This design was run with modified .lib files in place of the original ASAP7 PDK's. Gate delays, capacitances and power were changed (see the excerpt below), so these are not the results of the original ASAP7. The PDK's .lef, .gds and wire RC files are unchanged.

[config.mk]
export PLATFORM = asap7
export DESIGN_NAME = mux2_arbiter
export DESIGN_NICKNAME = d
export VERILOG_FILES = /design/src/rtl/mux2_arb_pkg.sv /design/src/rtl/mux2_bus.sv /design/src/rtl/mux2_arbiter.sv
export SDC_FILE = /design/constraint.sdc
export NUM_CORES = 1
export LEC_CHECK = 0
export BC_NLDM_LIB_FILES = /design/modified/asap7sc7p5t_AO_RVT_FF_nldm_211120.lib /design/modified/asap7sc7p5t_INVBUF_RVT_FF_nldm_220122.lib /design/modified/asap7sc7p5t_OA_RVT_FF_nldm_211120.lib /design/modified/asap7sc7p5t_SIMPLE_RVT_FF_nldm_211120.lib /design/modified/asap7sc7p5t_SEQ_RVT_FF_nldm_220123.lib
export BUFFER_PORTS_ARGS = -buffer_cell BUFx4_ASAP7_75t_R
export CAP_MARGIN = 10
export CORE_ASPECT_RATIO = 1.25
export CORE_UTILIZATION = 47
export CORNER = BC
export CTS_BUF_LIST = BUFx16f_ASAP7_75t_R
export DETAILED_ROUTE_END_ITERATION = 6
export PLACE_DENSITY_LB_ADDON = 0.12
export SKIP_CTS_REPAIR_TIMING = 1
export SLEW_MARGIN = 20
export SYNTH_ARGS = -nofsm -noshare
export SYNTH_HDL_FRONTEND = slang
export SYNTH_SLANG_ARGS = --single-unit
[constraint.sdc]
# times in ps, capacitances in fF
create_clock -name clk -period 270 [get_ports clk]
set_input_delay 54 -clock clk [delete_from_list [all_inputs] [get_ports clk]]
set_output_delay 54 -clock clk [all_outputs]
set_load 3 [all_outputs]
[src/rtl/mux2_arb_pkg.sv]
// Shared types and constants for the two-requester round-robin mux arbiter.
package mux2_arb_pkg;

  typedef enum logic [1:0] {
    IDLE  = 2'd0,
    BUSY0 = 2'd1,
    BUSY1 = 2'd2
  } arb_state_t;

  localparam logic SEL_A = 1'b0;
  localparam logic SEL_B = 1'b1;

endpackage

[src/rtl/mux2_bus.sv]
// Plain 2:1 bus mux: y = s ? b : a.
module mux2_bus #(
  parameter int unsigned WIDTH = 8
) (
  input  logic [WIDTH-1:0] a,
  input  logic [WIDTH-1:0] b,
  input  logic             s,
  output logic [WIDTH-1:0] y
);

  assign y = s ? b : a;

endmodule

[src/rtl/mux2_arbiter.sv]
// Round-robin arbiter owning the select of a shared 2:1 valid/ready datapath,
// with a per-grant beat limit so neither burst requester can starve the other.
module mux2_arbiter
  import mux2_arb_pkg::*;
#(
  parameter int unsigned WIDTH    = 8,
  parameter int unsigned MAX_HOLD = 4
) (
  input  logic             clk,
  input  logic             n_reset,
  input  logic             req0,
  input  logic [WIDTH-1:0] data0,
  input  logic             last0,
  output logic             ready0,
  input  logic             req1,
  input  logic [WIDTH-1:0] data1,
  input  logic             last1,
  output logic             ready1,
  output logic             out_valid,
  output logic [WIDTH-1:0] out_data,
  output logic             out_last,
  input  logic             out_ready,
  output logic             sel,
  output logic             gnt0,
  output logic             gnt1
);

  localparam int unsigned CW = $clog2(MAX_HOLD + 1);
  localparam int unsigned BW = WIDTH + 1;

  arb_state_t    state_q, state_d;
  logic          prio_q, prio_d;
  logic [CW-1:0] cnt_q, cnt_d;
  logic [CW-1:0] cnt_inc;
  logic          sel_d;
  logic          owner;
  logic          cur_req, cur_last, other_req;
  logic          beat;
  logic [BW-1:0] mux_y;

  assign owner     = (state_q == BUSY1);
  assign cur_req   = owner ? req1  : req0;
  assign cur_last  = owner ? last1 : last0;
  assign other_req = owner ? req0  : req1;
  assign cnt_inc   = cnt_q + CW'(1);

  // State, priority and beat-count registers; grant/select follow next state.
  always_ff @(posedge clk) begin
    if (!n_reset) begin
      state_q <= IDLE;
      prio_q  <= 1'b0;
      cnt_q   <= '0;
      sel     <= SEL_A;
      gnt0    <= 1'b0;
      gnt1    <= 1'b0;
    end else begin
      state_q <= state_d;
      prio_q  <= prio_d;
      cnt_q   <= cnt_d;
      sel     <= sel_d;
      gnt0    <= (state_d == BUSY0);
      gnt1    <= (state_d == BUSY1);
    end
  end

  // Next-state: a grant ends on a last beat or on the beat reaching MAX_HOLD.
  // A requester cut short by the limit (no last yet) is re-granted if alone.
  always_comb begin
    state_d = state_q;
    prio_d  = prio_q;
    cnt_d   = cnt_q;
    beat    = 1'b0;
    unique case (state_q)
      IDLE: begin
        if (req0 && req1)  state_d = prio_q ? BUSY1 : BUSY0;
        else if (req0)     state_d = BUSY0;
        else if (req1)     state_d = BUSY1;
      end
      BUSY0, BUSY1: begin
        beat = cur_req && out_ready;
        if (beat) begin
          if (cur_last || (cnt_inc == CW'(MAX_HOLD))) begin
            prio_d = ~owner;
            cnt_d  = '0;
            if (other_req)      state_d = owner ? BUSY0 : BUSY1;
            else if (!cur_last) state_d = state_q;
            else                state_d = IDLE;
          end else begin
            cnt_d = cnt_inc;
          end
        end
      end
      default: state_d = IDLE;
    endcase
    unique case (state_d)
      BUSY0:   sel_d = SEL_A;
      BUSY1:   sel_d = SEL_B;
      default: sel_d = sel;
    endcase
  end

  // Handshake outputs are blocked for the whole reset cycle.
  assign out_valid = n_reset && ((gnt0 && req0) || (gnt1 && req1));
  assign ready0    = n_reset && gnt0 && out_ready;
  assign ready1    = n_reset && gnt1 && out_ready;

  mux2_bus #(.WIDTH(BW)) u_mux (
    .a ({last0, data0}),
    .b ({last1, data1}),
    .s (sel),
    .y (mux_y)
  );

  assign {out_last, out_data} = mux_y;

endmodule

[asap7_excerpts/config.mk]
# From asap7/config.mk (excerpt)
# A value set with ?= is a default, which the design's own settings replace.
export DONT_USE_CELLS          = *x1p*_ASAP7* *xp*_ASAP7*
export DONT_USE_CELLS          += SDF* ICG*
export IO_PLACER_H             ?= M4
export IO_PLACER_V             ?= M5
export MIN_ROUTING_LAYER       ?= M2
export MIN_CLK_ROUTING_LAYER   ?= M4
export MAX_ROUTING_LAYER       ?= M7
[asap7_excerpts/tech.lef]
# From asap7/lef/asap7_tech_1x_201209.lef (excerpt)
LAYER M2
  TYPE ROUTING ;
  DIRECTION HORIZONTAL ;
  WIDTH 0.018 ;
  PITCH 0.045 0.036 ;
END M2
LAYER M3
  TYPE ROUTING ;
  DIRECTION VERTICAL ;
  PITCH 0.036 ;
  WIDTH 0.018 ;
END M3
LAYER M4
  TYPE ROUTING ;
  DIRECTION HORIZONTAL ;
  PITCH 0.048 ;
  WIDTH 0.024 ;
END M4
LAYER M5
  TYPE ROUTING ;
  DIRECTION VERTICAL ;
  PITCH 0.048 ;
  WIDTH 0.024 ;
END M5
LAYER M6
  TYPE ROUTING ;
  DIRECTION HORIZONTAL ;
  PITCH 0.064 ;
  WIDTH 0.032 ;
END M6
LAYER M7
  TYPE ROUTING ;
  DIRECTION VERTICAL ;
  PITCH 0.064 ;
  WIDTH 0.032 ;
  TYPE ROUTING ;
  DIRECTION VERTICAL ;
END M7
# From asap7/lef/asap7sc7p5t_28_R_1x_220121a.lef (excerpt)
SITE asap7sc7p5t
  CLASS CORE ;
  SIZE 0.054 BY 0.270 ;
END asap7sc7p5t
[asap7_excerpts/setRC.tcl]
# From asap7/setRC.tcl (excerpt)
# kohm/um and fF/um, for estimates until the routed wires are extracted.
set_layer_rc -layer M2 -resistance 4.62311E-02 -capacitance 1.84542E-01
set_layer_rc -layer M3 -resistance 3.63251E-02 -capacitance 1.53955E-01
set_layer_rc -layer M4 -resistance 2.03083E-02 -capacitance 1.89434E-01
set_layer_rc -layer M5 -resistance 1.93005E-02 -capacitance 1.71593E-01
set_layer_rc -layer M6 -resistance 1.18619E-02 -capacitance 1.76146E-01
set_layer_rc -layer M7 -resistance 1.25311E-02 -capacitance 1.47030E-01
set_wire_rc -signal -resistance 3.23151E-02 -capacitance 1.73323E-01
set_wire_rc -clock -resistance 5.13971E-02 -capacitance 1.44549E-01
[asap7_excerpts/modified/cells.lib]
/* modified .lib: these are not the original PDK's values */
/* Excerpt of the modified library that the flow read. Cells: for some kinds of gate, the type with
   the most instances after synthesis of the first run. Some cells of the worst setup path after
   synthesis of the first run are included. Delay tables are given for some arcs of that path, cut
   to the rows and columns near its slews and loads. Further tables are examples, with their first
   few index points only. All files have the units and conditions of the first. Everything else is
   left out. */
/* /design/modified/asap7sc7p5t_AO_RVT_FF_nldm_211120.lib (modified) */
library (asap7sc7p5t_AO_RVT_FF_nldm_211120) {
  delay_model : table_lookup;
  capacitive_load_unit (1,ff);
  leakage_power_unit : "1pW";
  time_unit : "1ps";
  voltage_unit : "1V";
  input_threshold_pct_fall : 50;
  input_threshold_pct_rise : 50;
  nom_voltage : 0.77;
  output_threshold_pct_fall : 50;
  output_threshold_pct_rise : 50;
  slew_lower_threshold_pct_fall : 10;
  slew_lower_threshold_pct_rise : 10;
  slew_upper_threshold_pct_fall : 90;
  slew_upper_threshold_pct_rise : 90;
  lu_table_template (delay_template_7x7_x1) {
    variable_1 : input_net_transition;
    variable_2 : total_output_net_capacitance;
  }
  power_lut_template (power_template_7x7_x1) {
    variable_1 : input_transition_time;
    variable_2 : total_output_net_capacitance;
  }
  cell (AO21x1_ASAP7_75t_R) {
    area : 0.08748;
    leakage_power () {
      value : 150.088;
    }
    pin (Y) {
      direction : output;
      function : "(A1 * A2) + (B)";
      timing () {
        related_pin : "A1";
        timing_sense : positive_unate;
        timing_type : combinational;
        cell_rise (delay_template_7x7_x1) {
          index_1 ("5, 10, 20");
          index_2 ("0.72, 1.44");
          values ( \
            "13.7822, 16.3247", \
            "14.7635, 17.3102", \
            "16.3883, 18.9815" \
          );
        }
      }
      internal_power () {
        related_pin : "B";
        when : "(!A1 * !A2)";
        rise_power (power_template_7x7_x1) {
          index_1 ("5, 10, 20");
          index_2 ("0.72, 1.44");
          values ( \
            "0.105879, 0.11086", \
            "0.100795, 0.104893", \
            "0.097818, 0.101533" \
          );
        }
      }
    }
    pin (A1) {
      direction : input;
      capacitance : 0.551807;
    }
    pin (A2) {
      direction : input;
      capacitance : 0.564414;
    }
    pin (B) {
      direction : input;
      capacitance : 0.564672;
    }
  }
}
/* /design/modified/asap7sc7p5t_INVBUF_RVT_FF_nldm_220122.lib (modified) */
library (asap7sc7p5t_INVBUF_RVT_FF_nldm_211120) {
  lu_table_template (delay_template_7x7_x1) {
    variable_1 : input_net_transition;
    variable_2 : total_output_net_capacitance;
  }
  cell (BUFx12f_ASAP7_75t_R) {
    area : 0.26244;
    leakage_power () {
      value : 1012.41;
    }
    pin (Y) {
      direction : output;
      function : "A";
      timing () {
        related_pin : "A";
        timing_sense : positive_unate;
        timing_type : combinational;
        cell_fall (delay_template_7x7_x1) {
          index_1 ("20, 40, 80");
          index_2 ("5.76, 11.52");
          values ( \
            "24.6225, 27.1945", \
            "30.9875, 33.6914", \
            "39.9554, 42.8148" \
          );
        }
      }
    }
    pin (A) {
      direction : input;
      capacitance : 2.57573;
    }
  }
  cell (INVx1_ASAP7_75t_R) {
    area : 0.04374;
    leakage_power () {
      value : 73.7126;
    }
    pin (Y) {
      direction : output;
      function : "!A";
    }
    pin (A) {
      direction : input;
      capacitance : 0.676879;
    }
  }
  cell (INVx8_ASAP7_75t_R) {
    area : 0.1458;
    pin (Y) {
      direction : output;
      function : "!A";
      timing () {
        related_pin : "A";
        timing_sense : negative_unate;
        timing_type : combinational;
        cell_rise (delay_template_7x7_x1) {
          index_1 ("10, 20, 40");
          index_2 ("5.76, 11.52, 23.04");
          values ( \
            "10.096, 13.5533, 19.5066", \
            "13.0934, 17.6229, 24.7924", \
            "17.2563, 23.2383, 32.7033" \
          );
        }
      }
    }
    pin (A) {
      direction : input;
      capacitance : 5.07018;
    }
  }
}
/* /design/modified/asap7sc7p5t_OA_RVT_FF_nldm_211120.lib (modified) */
library (asap7sc7p5t_OA_RVT_FF_nldm_211120) {
  lu_table_template (delay_template_7x7_x1) {
    variable_1 : input_net_transition;
    variable_2 : total_output_net_capacitance;
  }
  cell (OA211x2_ASAP7_75t_R) {
    area : 0.11664;
    leakage_power () {
      value : 269.182;
    }
    pin (Y) {
      direction : output;
      function : "(A1 * B * C) + (A2 * B * C)";
    }
    pin (A1) {
      direction : input;
      capacitance : 0.535754;
    }
    pin (A2) {
      direction : input;
      capacitance : 0.564715;
    }
    pin (B) {
      direction : input;
      capacitance : 0.432647;
    }
    pin (C) {
      direction : input;
      capacitance : 0.442788;
    }
  }
  cell (OA21x2_ASAP7_75t_R) {
    area : 0.10206;
    pin (Y) {
      direction : output;
      function : "(A1 * B) + (A2 * B)";
      timing () {
        related_pin : "A2";
        timing_sense : positive_unate;
        timing_type : combinational;
        cell_rise (delay_template_7x7_x1) {
          index_1 ("10, 20");
          index_2 ("1.44, 2.88, 5.76");
          values ( \
            "24.723, 28.5061, 35.0116", \
            "28.785, 32.5583, 39.0668" \
          );
        }
      }
    }
    pin (A1) {
      direction : input;
      capacitance : 0.612173;
    }
    pin (A2) {
      direction : input;
      capacitance : 0.642005;
    }
    pin (B) {
      direction : input;
      capacitance : 0.629958;
    }
  }
}
/* /design/modified/asap7sc7p5t_SIMPLE_RVT_FF_nldm_211120.lib (modified) */
library (asap7sc7p5t_SIMPLE_RVT_FF_nldm_250407) {
  lu_table_template (delay_template_7x7) {
    variable_1 : input_net_transition;
    variable_2 : total_output_net_capacitance;
  }
  power_lut_template (power_template_7x7) {
    variable_1 : input_transition_time;
    variable_2 : total_output_net_capacitance;
  }
  cell (AND2x2_ASAP7_75t_R) {
    area : 0.08748;
    cell_leakage_power : 227.56;
    leakage_power () {
      value : 227.56;
    }
    pin (Y) {
      direction : output;
      function : "(A * B)";
      timing () {
        related_pin : "B";
        timing_sense : positive_unate;
        timing_type : combinational;
        cell_rise (delay_template_7x7) {
          index_1 ("10, 20");
          index_2 ("1.44, 2.88");
          values ( \
            "20.6495, 23.8752", \
            "24.0895, 27.3134" \
          );
        }
      }
      internal_power () {
        related_pin : "B";
        rise_power (power_template_7x7) {
          index_1 ("5, 10, 20");
          index_2 ("1.44, 2.88");
          values ( \
            "0.773815, 0.799656", \
            "0.762114, 0.784701", \
            "0.747389, 0.76136" \
          );
        }
      }
    }
    pin (A) {
      direction : input;
      capacitance : 0.62208;
    }
    pin (B) {
      direction : input;
      capacitance : 0.634712;
    }
  }
  cell (NAND2x1_ASAP7_75t_R) {
    area : 0.08748;
    cell_leakage_power : 166.492;
    leakage_power () {
      value : 166.492;
    }
    pin (Y) {
      direction : output;
      function : "(!A) + (!B)";
      timing () {
        related_pin : "A";
        timing_sense : negative_unate;
        timing_type : combinational;
        cell_rise (delay_template_7x7) {
          index_1 ("5, 10");
          index_2 ("0.72, 1.44, 2.88");
          values ( \
            "7.98759, 10.0499, 14.0588", \
            "9.6758, 11.7504, 15.7866" \
          );
        }
      }
    }
    pin (A) {
      direction : input;
      capacitance : 1.25162;
    }
    pin (B) {
      direction : input;
      capacitance : 1.25344;
    }
  }
  cell (NOR2x1_ASAP7_75t_R) {
    area : 0.08748;
    cell_leakage_power : 98.168;
    leakage_power () {
      value : 98.168;
    }
    pin (Y) {
      direction : output;
      function : "(!A * !B)";
      timing () {
        related_pin : "A";
        timing_sense : negative_unate;
        timing_type : combinational;
        cell_rise (delay_template_7x7) {
          index_1 ("5, 10, 20");
          index_2 ("0.72, 1.44, 2.88");
          values ( \
            "6.31528, 8.07355, 11.5125", \
            "7.44964, 9.26403, 12.7202", \
            "8.91106, 11.0743, 14.9147" \
          );
        }
      }
    }
    pin (A) {
      direction : input;
      capacitance : 0.849763;
    }
    pin (B) {
      direction : input;
      capacitance : 0.861268;
    }
  }
  cell (OR3x1_ASAP7_75t_R) {
    area : 0.08748;
    cell_leakage_power : 104.114;
    leakage_power () {
      value : 104.114;
    }
    pin (Y) {
      direction : output;
      function : "(A) + (B) + (C)";
      timing () {
        related_pin : "A";
        timing_sense : positive_unate;
        timing_type : combinational;
        cell_rise (delay_template_7x7) {
          index_1 ("5, 10");
          index_2 ("0.72, 1.44, 2.88");
          values ( \
            "10.385, 12.5487, 16.6044", \
            "11.8479, 14.0144, 18.0779" \
          );
        }
      }
    }
    pin (A) {
      direction : input;
      capacitance : 0.62101;
    }
    pin (B) {
      direction : input;
      capacitance : 0.582528;
    }
    pin (C) {
      direction : input;
      capacitance : 0.613955;
    }
  }
}
/* /design/modified/asap7sc7p5t_SEQ_RVT_FF_nldm_220123.lib (modified) */
library (asap7sc7p5t_SEQ_RVT_FF_nldm_220123) {
  lu_table_template (delay_template_7x7) {
    variable_1 : input_net_transition;
    variable_2 : total_output_net_capacitance;
  }
  power_lut_template (passive_power_template_7x1) {
    variable_1 : input_transition_time;
  }
  cell (DFFHQNx1_ASAP7_75t_R) {
    area : 0.2916;
    leakage_power () {
      value : 349.619;
    }
    pin (QN) {
      direction : output;
      function : "IQN";
      timing () {
        related_pin : "CLK";
        timing_sense : non_unate;
        timing_type : rising_edge;
        cell_fall (delay_template_7x7) {
          index_1 ("5, 10, 20");
          index_2 ("1.44, 2.88");
          values ( \
            "36.1469, 41.9812", \
            "37.6903, 43.526", \
            "40.4334, 46.2629" \
          );
        }
      }
    }
    pin (CLK) {
      direction : input;
      capacitance : 0.589871;
      internal_power () {
        when : "(!D * !QN)";
        fall_power (passive_power_template_7x1) {
          index_1 ("5, 10");
          values ( \
            "0.598549, 0.593718" \
          );
        }
      }
    }
    pin (D) {
      direction : input;
      capacitance : 0.702125;
    }
    ff (IQN,IQNN) {
      clocked_on : "CLK";
      next_state : "!D";
    }
  }
}
Results with the modified .lib:
# ---- Use of the excerpt's cells after synthesis of the first run
# cell_type count area_um2
set synth_cells_by_type {}
lappend synth_cells_by_type {AO21x1 16 1.400}
lappend synth_cells_by_type {AND2x2 15 1.312}
lappend synth_cells_by_type {DFFHQNx1 7 2.041}
lappend synth_cells_by_type {INVx1 7 0.306}
lappend synth_cells_by_type {OA211x2 3 0.350}
lappend synth_cells_by_type {OA21x2 3 0.306}
lappend synth_cells_by_type {NAND2x1 3 0.262}
lappend synth_cells_by_type {NOR2x1 3 0.262}
lappend synth_cells_by_type {BUFx12f 2 0.525}
lappend synth_cells_by_type {OR3x1 2 0.175}
lappend synth_cells_by_type {INVx8 1 0.146}
lappend synth_cells_by_type {{other types (20)} 30 3.397}
lappend synth_cells_by_type {{all cells} 92 10.483}

# ---- Cell delays on the worst setup path before layout of the first run
# No wires, ideal clock.
dict set report synth_launch {
  path_kind {register to register}
  launch_clock_arrival_ps 0.0
}
# cell_type pins edges input_slew_ps fanout output_load_fF arc_delay_ps t_out_ps
set synth_path_arcs {}
lappend synth_path_arcs {DFFHQNx1 CLK->QN rise->fall 0.0 1 2.57 39.2 39.2}
lappend synth_path_arcs {BUFx12f A->Y fall->fall 23.4 9 10.75 27.9 67.1}
lappend synth_path_arcs {INVx8 A->Y fall->rise 13.8 4 4.28 10.2 77.4}
lappend synth_path_arcs {BUFx12f A->Y rise->rise 11.4 10 9.29 21.6 98.9}
lappend synth_path_arcs {AND2x2 B->Y rise->rise 13.4 2 1.09 21.0 120.0}
lappend synth_path_arcs {OA22x2 B1->Y rise->rise 9.9 5 4.37 33.8 153.7}
lappend synth_path_arcs {AND4x1 C->Y rise->rise 25.5 1 0.64 30.6 184.3}
lappend synth_path_arcs {OA21x2 A2->Y rise->rise 13.3 1 0.70 24.1 208.4}
dict set report synth_path_end {
  arrival_time_ps 208.4
  required_ps 254.4
  slack_ps 46.0
}

Results with the modified .lib:
==> flow_summary_export.csv, run 1 <==
group,metric,value,unit
status,status,"finished clean",
power_and_ir_drop,ir_worst_vdd,7230,uV
clock_network,path_clk_slew,8,ps
routing,finalWirelength,251,um
timing,finalCritPeriodShare,0.965,
clock_network,h-tree-depth,1,
floorplan,dieWidth,6.22,um
synthesis,synth-compound-area-share,0.367,
floorplan,rows,19,
synthesis,synthAdderAreaFrac,0,
critical_path,path_cells,"INVx8 -> AO22x1 -> AND2x2 -> BUFx4",
timing,layout_min_cycle_time,260,ps
routing,firstDrtPassIters,4,
critical_path,crit_required,216,ps
critical_path,endpoint_kind,"output pin",
floorplan,start_util,0.491,
synthesis,synth_xor_area_frac,0,
clock_network,clock_path_buffers,2,
synthesis,synthTopCellsByArea,"DFFHQNx1, AO21x1, AND2x2, AND3x1, BUFx12f",
synthesis,synth_comb_area_leader,"compound AO/OA/AOI/OAI gates",
global_routing,track_usage,0.0726,
critical_path,path_delay_family,"flip-flops",
routing,initialDrtViolationCount,32,
routing,antenna_left,0,
layout,final_cell_mix,"BUFx4, AO21x1, AND2x2",
floorplan,ioPinCount,38,
power_and_ir_drop,seqPwrFrac,0.133,
clock_network,cts_tree,"done",
run,drv_cap,0,
power_and_ir_drop,power_frac_clock,0.498,
layout,final_util,0.732,
layout,nNetsFinal,153,
power_and_ir_drop,finalPower,0.333,mW
power_and_ir_drop,p_switching,0.0781,mW
power_and_ir_drop,p_int,0.255,mW
synthesis,synth_cell_types,31,
critical_path,cp_data_arrival_time,206,ps
critical_path,worst_setup_path_start_kind,"register",
layout,num-fill-cells,121,
global_routing,grt_first_pass_wirelength,405,um
timing,whs,47.0,ps
global_routing,grt_max_degree,14,
critical_path,criticalPathCategory,"register to output pin",
placed_design,dp_slack,29.1,ps
placed_design,hpwl,210,um
synthesis,synth_warnings,1,
placed_design,place_congestion,0.497,
clock_network,clk_latency,40,ps
synthesis,yosysTopAreaCell,"DFFHQNx1",
hold_path,hold_path.class,"register to register",
power_and_ir_drop,swShare,0.234,
timing,fin_setup_tns,0,ps
synthesis,syn_area,10.5,um^2
timing,slew_viol_final,0,
synthesis,synth-simple-area-share,0.300,
synthesis,synthDominantCellAreaShare,0.195,
routing,drc_errors,0,
clock_network,cts_made_buffers,3,
synthesis,syn_inst,92,
clock_network,cts-root-buf,"BUFx16f",
placed_design,port-buffer-count,37,
timing,grt_setup_unrepaired,"no",
timing,setup_slack,9.55,ps
global_routing,grt_pass1_vias,962,
floorplan,die_h,7.28,um
clock_network,cts_sinks,7,
synthesis,avgSynthCellArea,0.114,um^2
power_and_ir_drop,power.leakage,22.2,nW
routing,via_per_inst,5.81,
power_and_ir_drop,combPwrFrac,0.369,
critical_path,worstPathMaxFanout,13,
critical_path,critPathBufInv,2,
global_routing,grt-ovfl-total,0,
layout,area_growth,49.0,%
critical_path,critPathSlowestCell,"DFFHQNx1",
timing,tightest_slew,78.6,ps
synthesis,synth_fp_nets,115,
floorplan,dieArea,45.3,um^2
synthesis,ys_seq_elements,7,
timing,slew_headroom,0.754,
timing,skew,1.31,ps
synthesis,yosysSeqAreaShare,0.195,
critical_path,cpPeakStageDelay,69,ps
timing,setup-violations-final,0,
routing,wl_per_cell,1.50,um
layout,drive_gt1_frac,0.558,
timing,hold_viol,0,
routing,via_count,970,
layout,antenna_cells,0,
floorplan,core_area,21.3,um^2
power_and_ir_drop,powerDensity,21400,nW/um^2
timing,max_freq,3.84,GHz
layout,final_common_cell,"BUFx4",
==> sequential cells by signal, summed over array words and instances, names as in the netlist <==
| register | flops |
|---|---|
| cnt_q | 3 |
| gnt0 | 1 |
| gnt1 | 1 |
| prio_q | 1 |
| sel | 1 |
==> path summary, 6_finish.rpt <==
check | start | to | slack, ps | cells after the start
worst max-delay path | gnt0$_SDFF_PN0_ | out_valid | 10 | 4
worst min-delay path | cnt_q[2]$_SDFFE_PN0P_ | cnt_q[2]$_SDFFE_PN0P_ | 47 | 1
worst max register to register | gnt0$_SDFF_PN0_ | cnt_q[1]$_SDFFE_PN0P_ | 30 | 5
worst min register to register | cnt_q[2]$_SDFFE_PN0P_ | cnt_q[2]$_SDFFE_PN0P_ | 47 | 1
==> cells by family after synthesis <==
family,after synthesis
AND/OR/NAND/NOR,35
AO/OA/AOI/OAI,35
buffers and inverters,15
flip-flops,7
==> routing by layer <==
layer | wire [um] | track usage
M2 | 84 | 0.138
M3 | 129 | 0.157
M4 | 23 | 0.0249
M5 | 13 | 0.0321
M6 | 0 | 0
M7 | 0 | 0
==> cells in the mapped netlist (all sizes together) <==
library cell and instances:
AND2 15, AND3 6, AND4 3, AO21 17
AO22 1, AO221 1, AO32 1, AOI21 3
AOI211 1, BUF 6, DFFHQN 7, INV 9
NAND2 3, NOR2 3, OA21 3, OA211 3
OA22 1, OA221 1, OAI21 2, OAI22 1
OR2 1, OR3 3, OR4 1
==> stage by stage <==
stage | area, um^2 | std cells
after floorplan | 10.5 | 92
after global placement | 14.6 | 163
after detailed placement | 14.6 | 163
after CTS | 15.6 | 167
after global routing | 15.6 | 167
final | 15.6 | 167
==> power by group through the flow <==
| stage | sequential [mW] | clock [mW] | combinational, mW |
|---|---|---|---|
| floorplan | 0.0410 | 0 | 0.0897 |
| global placement | 0.0448 | 0 | 0.122 |
| detailed placement | 0.0449 | 0 | 0.123 |
| CTS | 0.0442 | 0.167 | 0.123 |
| global route | 0.0445 | 0.169 | 0.127 |
| finish | 0.0443 | 0.166 | 0.123 |
==> area by class of cell <==
cell class | count | area (um^2) | share of cell area
clock buffer | 3 | 0.962 | 0.0616
clock inverter | 1 | 0.0437 | 0.00280
inverter | 9 | 0.510 | 0.0327
sequential | 7 | 2.04 | 0.131
multi-input combinational | 70 | 7.00 | 0.448
timing repair buffer | 39 | 3.95 | 0.253
tap | 38 | 1.11 | 0.0710
Power figures use the tool's default switching activity.
==> inputs of run 2 (changes only) <==
--- a/config.mk
+++ b/config.mk
@@ -13,7 +13,7 @@
 export CORNER = BC
 export CTS_BUF_LIST = BUFx16f_ASAP7_75t_R
 export DETAILED_ROUTE_END_ITERATION = 6
-export PLACE_DENSITY_LB_ADDON = 0.12
+export PLACE_DENSITY = 0.85
 export SKIP_CTS_REPAIR_TIMING = 1
 export SLEW_MARGIN = 20
 export SYNTH_ARGS = -nofsm -noshare
Results with the modified .lib:
==> run 2 against run 1 <==
Net effect:
- combinational power barely moved
- flip-flop and latch count unchanged
- utilization stayed put
- cell count is the same
- clock skew decreased by 0.15 ps
- global-route usage down 0.14 points
- critical path depth did not move
- setup slack worse by 2.2 ps
- total power hardly changed
- clock power about the same
- register-to-register slack hardly changed
- cell area stayed put
- critical path type unchanged
- highest routed layer unchanged
==> flow_summary_export.csv, run 2 (synthesis results as in run 1) <==
group,metric,value,unit
status,status,"finished clean",
hold_path,hold_path.class,"register to register",
critical_path,reg2reg_to,"cnt_q[1]$_SDFFE_PN0P_",
power_and_ir_drop,powerDensity,21400,nW/um^2
critical_path,reg2regPathDepth,5,
critical_path,reg2reg_slack,30,ps
critical_path,critPathSlowestCell,"DFFHQNx1",
floorplan,ioPinCount,38,
critical_path,cp_data_arrival_time,209,ps
placed_design,place_congestion,0.543,
timing,grt_setup_unrepaired,"no",
routing,wl_m4,35,um
floorplan,core_area,21.3,um^2
clock_network,clock_path_buffers,2,
routing,detail_route.wirelength.m2,89,um
placed_design,port-buffer-count,37,
power_and_ir_drop,ir_worst_vdd,10500,uV
clock_network,h-tree-depth,1,
clock_network,cts_tree,"done",
clock_network,cts-root-buf,"BUFx16f",
layout,seqCellArea,2.04,um^2
layout,multi_input_area,7.00,um^2
floorplan,dieArea,45.3,um^2
clock_network,clk_latency,40,ps
critical_path,cpPeakStageDelay,69,ps
routing,antenna_left,0,
global_routing,grt-ovfl-total,0,
critical_path,reg2reg_from,"gnt0$_SDFF_PN0_",
critical_path,path_delay_family,"flip-flops",
timing,layout_min_cycle_time,263,ps
routing,drc_errors,0,
layout,top_register,"cnt_q",
timing,slew_headroom,0.747,
placed_design,dp_slack,30.9,ps
hold_path,hold_path_startpoint,"cnt_q[2]$_SDFFE_PN0P_",
timing,max_freq,3.81,GHz
run,drv_cap,0,
critical_path,path_cells,"INVx8 -> AO22x1 -> AND2x2 -> BUFx4",
clock_network,cts_sinks,7,
layout,fin_cells,167,
timing,setup_slack,7.34,ps
critical_path,crit_required,216,ps
power_and_ir_drop,power.leakage,22.2,nW
clock_network,cts_made_buffers,3,
critical_path,critPathBufInv,2,
routing,finalWirelength,260,um
floorplan,die_h,7.28,um
critical_path,worst_setup_path_start_kind,"register",
timing,whs,49.0,ps
hold_path,min_to,"cnt_q[2]$_SDFFE_PN0P_",
global_routing,grt_first_pass_wirelength,403,um
critical_path,endpoint_kind,"output pin",
routing,initialDrtViolationCount,6,
timing,finalCritPeriodShare,0.973,
routing,wl_m3,129,um
timing,tightest_slew,81.0,ps
timing,slew_viol_final,0,
timing,skew,1.16,ps
layout,nNetsFinal,153,
clock_network,path_clk_slew,8,ps
routing,via_count,953,
timing,setup-violations-final,0,
layout,final_cell_mix,"BUFx4, AO21x1, AND2x2",
layout,drive_gt1_frac,0.558,
timing,fin_setup_tns,0,ps
routing,via_per_inst,5.71,
layout,final_common_cell,"BUFx4",
timing,hold_viol,0,
global_routing,track_usage,0.0712,
placed_design,place_inst,163,
placed_design,hpwl,215,um
routing,wl_per_cell,1.56,um
layout,largest_reg_flops,3,
hold_path,worstHoldPathCells,1,
floorplan,rows,19,
floorplan,start_util,0.491,
layout,area_growth,49.0,%
floorplan,dieWidth,6.22,um
layout,num-fill-cells,118,
layout,antenna_cells,0,
critical_path,criticalPathCategory,"register to output pin",
routing,firstDrtPassIters,3,
global_routing,grt_pass1_vias,910,
global_routing,grt_max_degree,14,
critical_path,worstPathMaxFanout,13,
## run 2: cell counts in the layout (fill, tap and decap cells not counted)
Identical to the previous run, type by type.
## run 2: stage by stage
step / utilization / power, mW / area [um^2]
after CTS: 0.732 / 0.334 / 15.6
after global routing: 0.732 / 0.340 / 15.6
after detailed placement: 0.685 / 0.168 / 14.6
final: 0.732 / 0.333 / 15.6
after global placement: 0.685 / 0.167 / 14.6
after floorplan: - / 0.131 / 10.5
## run 2: power by group
part           switching, mW  leakage, nW  internal, mW
registers            0.00596         2.65        0.0374
logic                 0.0472         17.6        0.0766
clock network         0.0249         1.94         0.141
## run 2: per-layer routing
metal | track usage | vias to the layer above | share of wire
M7 | 0 | - | 0
M6 | 0 | 0 | 0
M5 | 0.0117 | 0 | 0.019
M4 | 0.0348 | 9 | 0.13
M3 | 0.151 | 61 | 0.50
M2 | 0.147 | 484 | 0.34
M1 | - | 399 | -
## run 2: cell type report
type / instances / share of cell area
clock inverter: 1 / 0.00280
tap: 38 / 0.0710
inverter: 9 / 0.0327
multi-input combinational: 70 / 0.448
timing repair buffer: 39 / 0.253
sequential: 7 / 0.131
clock buffer: 3 / 0.0616
## run 2: worst reg2reg max path, stage by stage, from the launching register on
cell and delay [ps]:
DFFHQNx1 67, INVx8 30, OA211x2 40, OA22x2 38
AND4x1 32, OA21x2 24
## run 2: worst max-delay path by stage
| stage | cells past startpoint | slack (ps) | start | to |
|---|---|---|---|---|
| final | 4 | 7 | gnt0$_SDFF_PN0_ | out_valid |
| after global routing | 4 | 4 | gnt0$_SDFF_PN0_ | out_valid |
| after CTS | 4 | 9 | gnt0$_SDFF_PN0_ | out_valid |
| after detailed placement | 5 | 31 | gnt0$_SDFF_PN0_ | cnt_q[1]$_SDFFE_PN0P_ |
| after global placement | 5 | 33 | gnt0$_SDFF_PN0_ | cnt_q[1]$_SDFFE_PN0P_ |
| after floorplan | 7 | 46 | gnt0$_SDFF_PN0_ | cnt_q[1]$_SDFFE_PN0P_ |
==> inputs of run 3 (changes only) <==
--- a/config.mk
+++ b/config.mk
@@ -14,6 +14,7 @@
 export CTS_BUF_LIST = BUFx16f_ASAP7_75t_R
 export DETAILED_ROUTE_END_ITERATION = 6
 export PLACE_DENSITY = 0.85
+export REMOVE_ABC_BUFFERS = 1
 export SKIP_CTS_REPAIR_TIMING = 1
 export SLEW_MARGIN = 20
 export SYNTH_ARGS = -nofsm -noshare
Results with the modified .lib:
==> run 3 against run 2 <==
Net effect:
- register-to-register slack worse by 6 ps
- largest cell class unchanged
- via count up 11%
- non-clock buffer count down 1
- flip-flop and latch count unchanged
==> flow_summary_export.csv, run 3 (synthesis results as in run 1) <==
group,metric,value,unit
layout,nNetsFinal,152,
global_routing,grt-ovfl-total,0,
critical_path,critPathBufInv,2,
layout,final_cell_mix,"BUFx4, AO21x1, AND2x2",
layout,top_register,"cnt_q",
global_routing,grt_max_degree,14,
timing,slew_headroom,0.743,
clock_network,cts_tree,"done",
routing,firstDrtPassIters,4,
timing,max_freq,3.79,GHz
timing,slew_viol_final,0,
floorplan,dieWidth,6.22,um
power_and_ir_drop,ir_worst_vdd,8010,uV
routing,via_per_inst,6.36,
status,status,"finished clean",
critical_path,worst_setup_path_start_kind,"register",
critical_path,path_delay_family,"flip-flops",
placed_design,place_inst,162,
timing,setup_slack,6.08,ps
critical_path,cp_data_arrival_time,210,ps
placed_design,port-buffer-count,37,
clock_network,clk_latency,40,ps
critical_path,critPathSlowestCell,"DFFHQNx1",
timing,layout_min_cycle_time,264,ps
layout,area_growth,48.3,%
clock_network,cts_sinks,7,
routing,initialDrtViolationCount,25,
timing,tightest_slew,82.1,ps
run,drv_cap,0,
routing,antenna_left,0,
timing,hold_viol,0,
layout,antenna_cells,0,
clock_network,path_clk_slew,8,ps
power_and_ir_drop,finalPower,0.334,mW
placed_design,place_congestion,0.528,
power_and_ir_drop,powerDensity,21500,nW/um^2
floorplan,die_h,7.28,um
critical_path,worstPathMaxFanout,13,
hold_path,hold_path.class,"register to register",
floorplan,ioPinCount,38,
critical_path,cpPeakStageDelay,70,ps
routing,finalWirelength,269,um
routing,drc_errors,0,
power_and_ir_drop,power.leakage,22.0,nW
timing,grt_setup_unrepaired,"no",
clock_network,clock_path_buffers,2,
clock_network,h-tree-depth,1,
floorplan,rows,19,
critical_path,criticalPathCategory,"register to output pin",
clock_network,cts-root-buf,"BUFx16f",
clock_network,cts_made_buffers,3,
layout,largest_reg_flops,3,
timing,finalCritPeriodShare,0.977,
critical_path,path_cells,"INVx8 -> AO22x1 -> AND2x2 -> BUFx4",
timing,skew,1.04,ps
placed_design,dp_slack,28.7,ps
global_routing,track_usage,0.0753,
layout,final_common_cell,"BUFx4",
global_routing,grt_first_pass_wirelength,422,um
floorplan,core_area,21.3,um^2
placed_design,hpwl,211,um
timing,fin_setup_tns,0,ps
layout,final_area,15.5,um^2
layout,fin_cells,166,
critical_path,reg2reg_slack,25,ps
routing,via_count,1055,
layout,drive_gt1_frac,0.563,
floorplan,start_util,0.491,
routing,wl_per_cell,1.62,um
timing,setup-violations-final,0,
critical_path,crit_required,216,ps
critical_path,endpoint_kind,"output pin",
placed_design,placed_area,14.5,um^2
global_routing,grt_pass1_vias,1052,
floorplan,dieArea,45.3,um^2
-- run 3: cell count changes in the layout (fill, tap and decap cells not counted) --
cell,previous run,this run
BUFx3,2,1
INVx1,8,7
INVx2,1,2
-- run 3: routing by layer --
metal | GRT usage | vias to the layer above | wire, um | part of all wire
M1 | - | 397 | - | -
M2 | 0.137 | 540 | 81 | 0.30
M3 | 0.162 | 78 | 138 | 0.51
M4 | 0.0289 | 40 | 21 | 0.078
M5 | 0.0379 | 0 | 27 | 0.10
M6 | 0 | 0 | 0 | 0
M7 | 0 | - | 0 | 0
-- run 3: power by group --
group,switching [mW],internal [mW]
Combinational,0.0454,0.0751
Clock,0.0265,0.141
Sequential,0.00836,0.0374
Total,0.0803,0.254
-- run 3: area by class of cell --
cell class	count	area (um^2)
multi-input combinational	70	7.00
fill	132	5.79
timing repair buffer	38	3.86
sequential	7	2.04
tap	38	1.11
clock buffer	3	0.962
inverter	9	0.525
clock inverter	1	0.0437
-- run 3: worst reg2reg max path: cells and delay by family, from the launching register on --
family | cells | stage delay (ps)
AOI/OAI and AO/OA | 3 | 106
DFF | 1 | 67
and+or+nand+nor | 1 | 33
buffers and inverters | 1 | 29
-- run 3: path summary, 6_finish.rpt --
| kind | cells after the start | endpoint | from |
|---|---|---|---|
| worst max-delay path | 4 | out_valid | gnt0$_SDFF_PN0_ |
| worst min-delay path | 1 | cnt_q[2]$_SDFFE_PN0P_ | cnt_q[2]$_SDFFE_PN0P_ |
| worst max register to register | 5 | cnt_q[1]$_SDFFE_PN0P_ | gnt0$_SDFF_PN0_ |
| worst min register to register | 1 | cnt_q[2]$_SDFFE_PN0P_ | cnt_q[2]$_SDFFE_PN0P_ |
-- run 3: through the flow --
stage | hold WS [ps] | util
final | 47.3 | 0.729
after detailed placement | 46.4 | 0.681
after CTS | 46.8 | 0.728
after global placement | 45.7 | 0.681
after floorplan | 43.3 | -
after global routing | 48.3 | 0.729
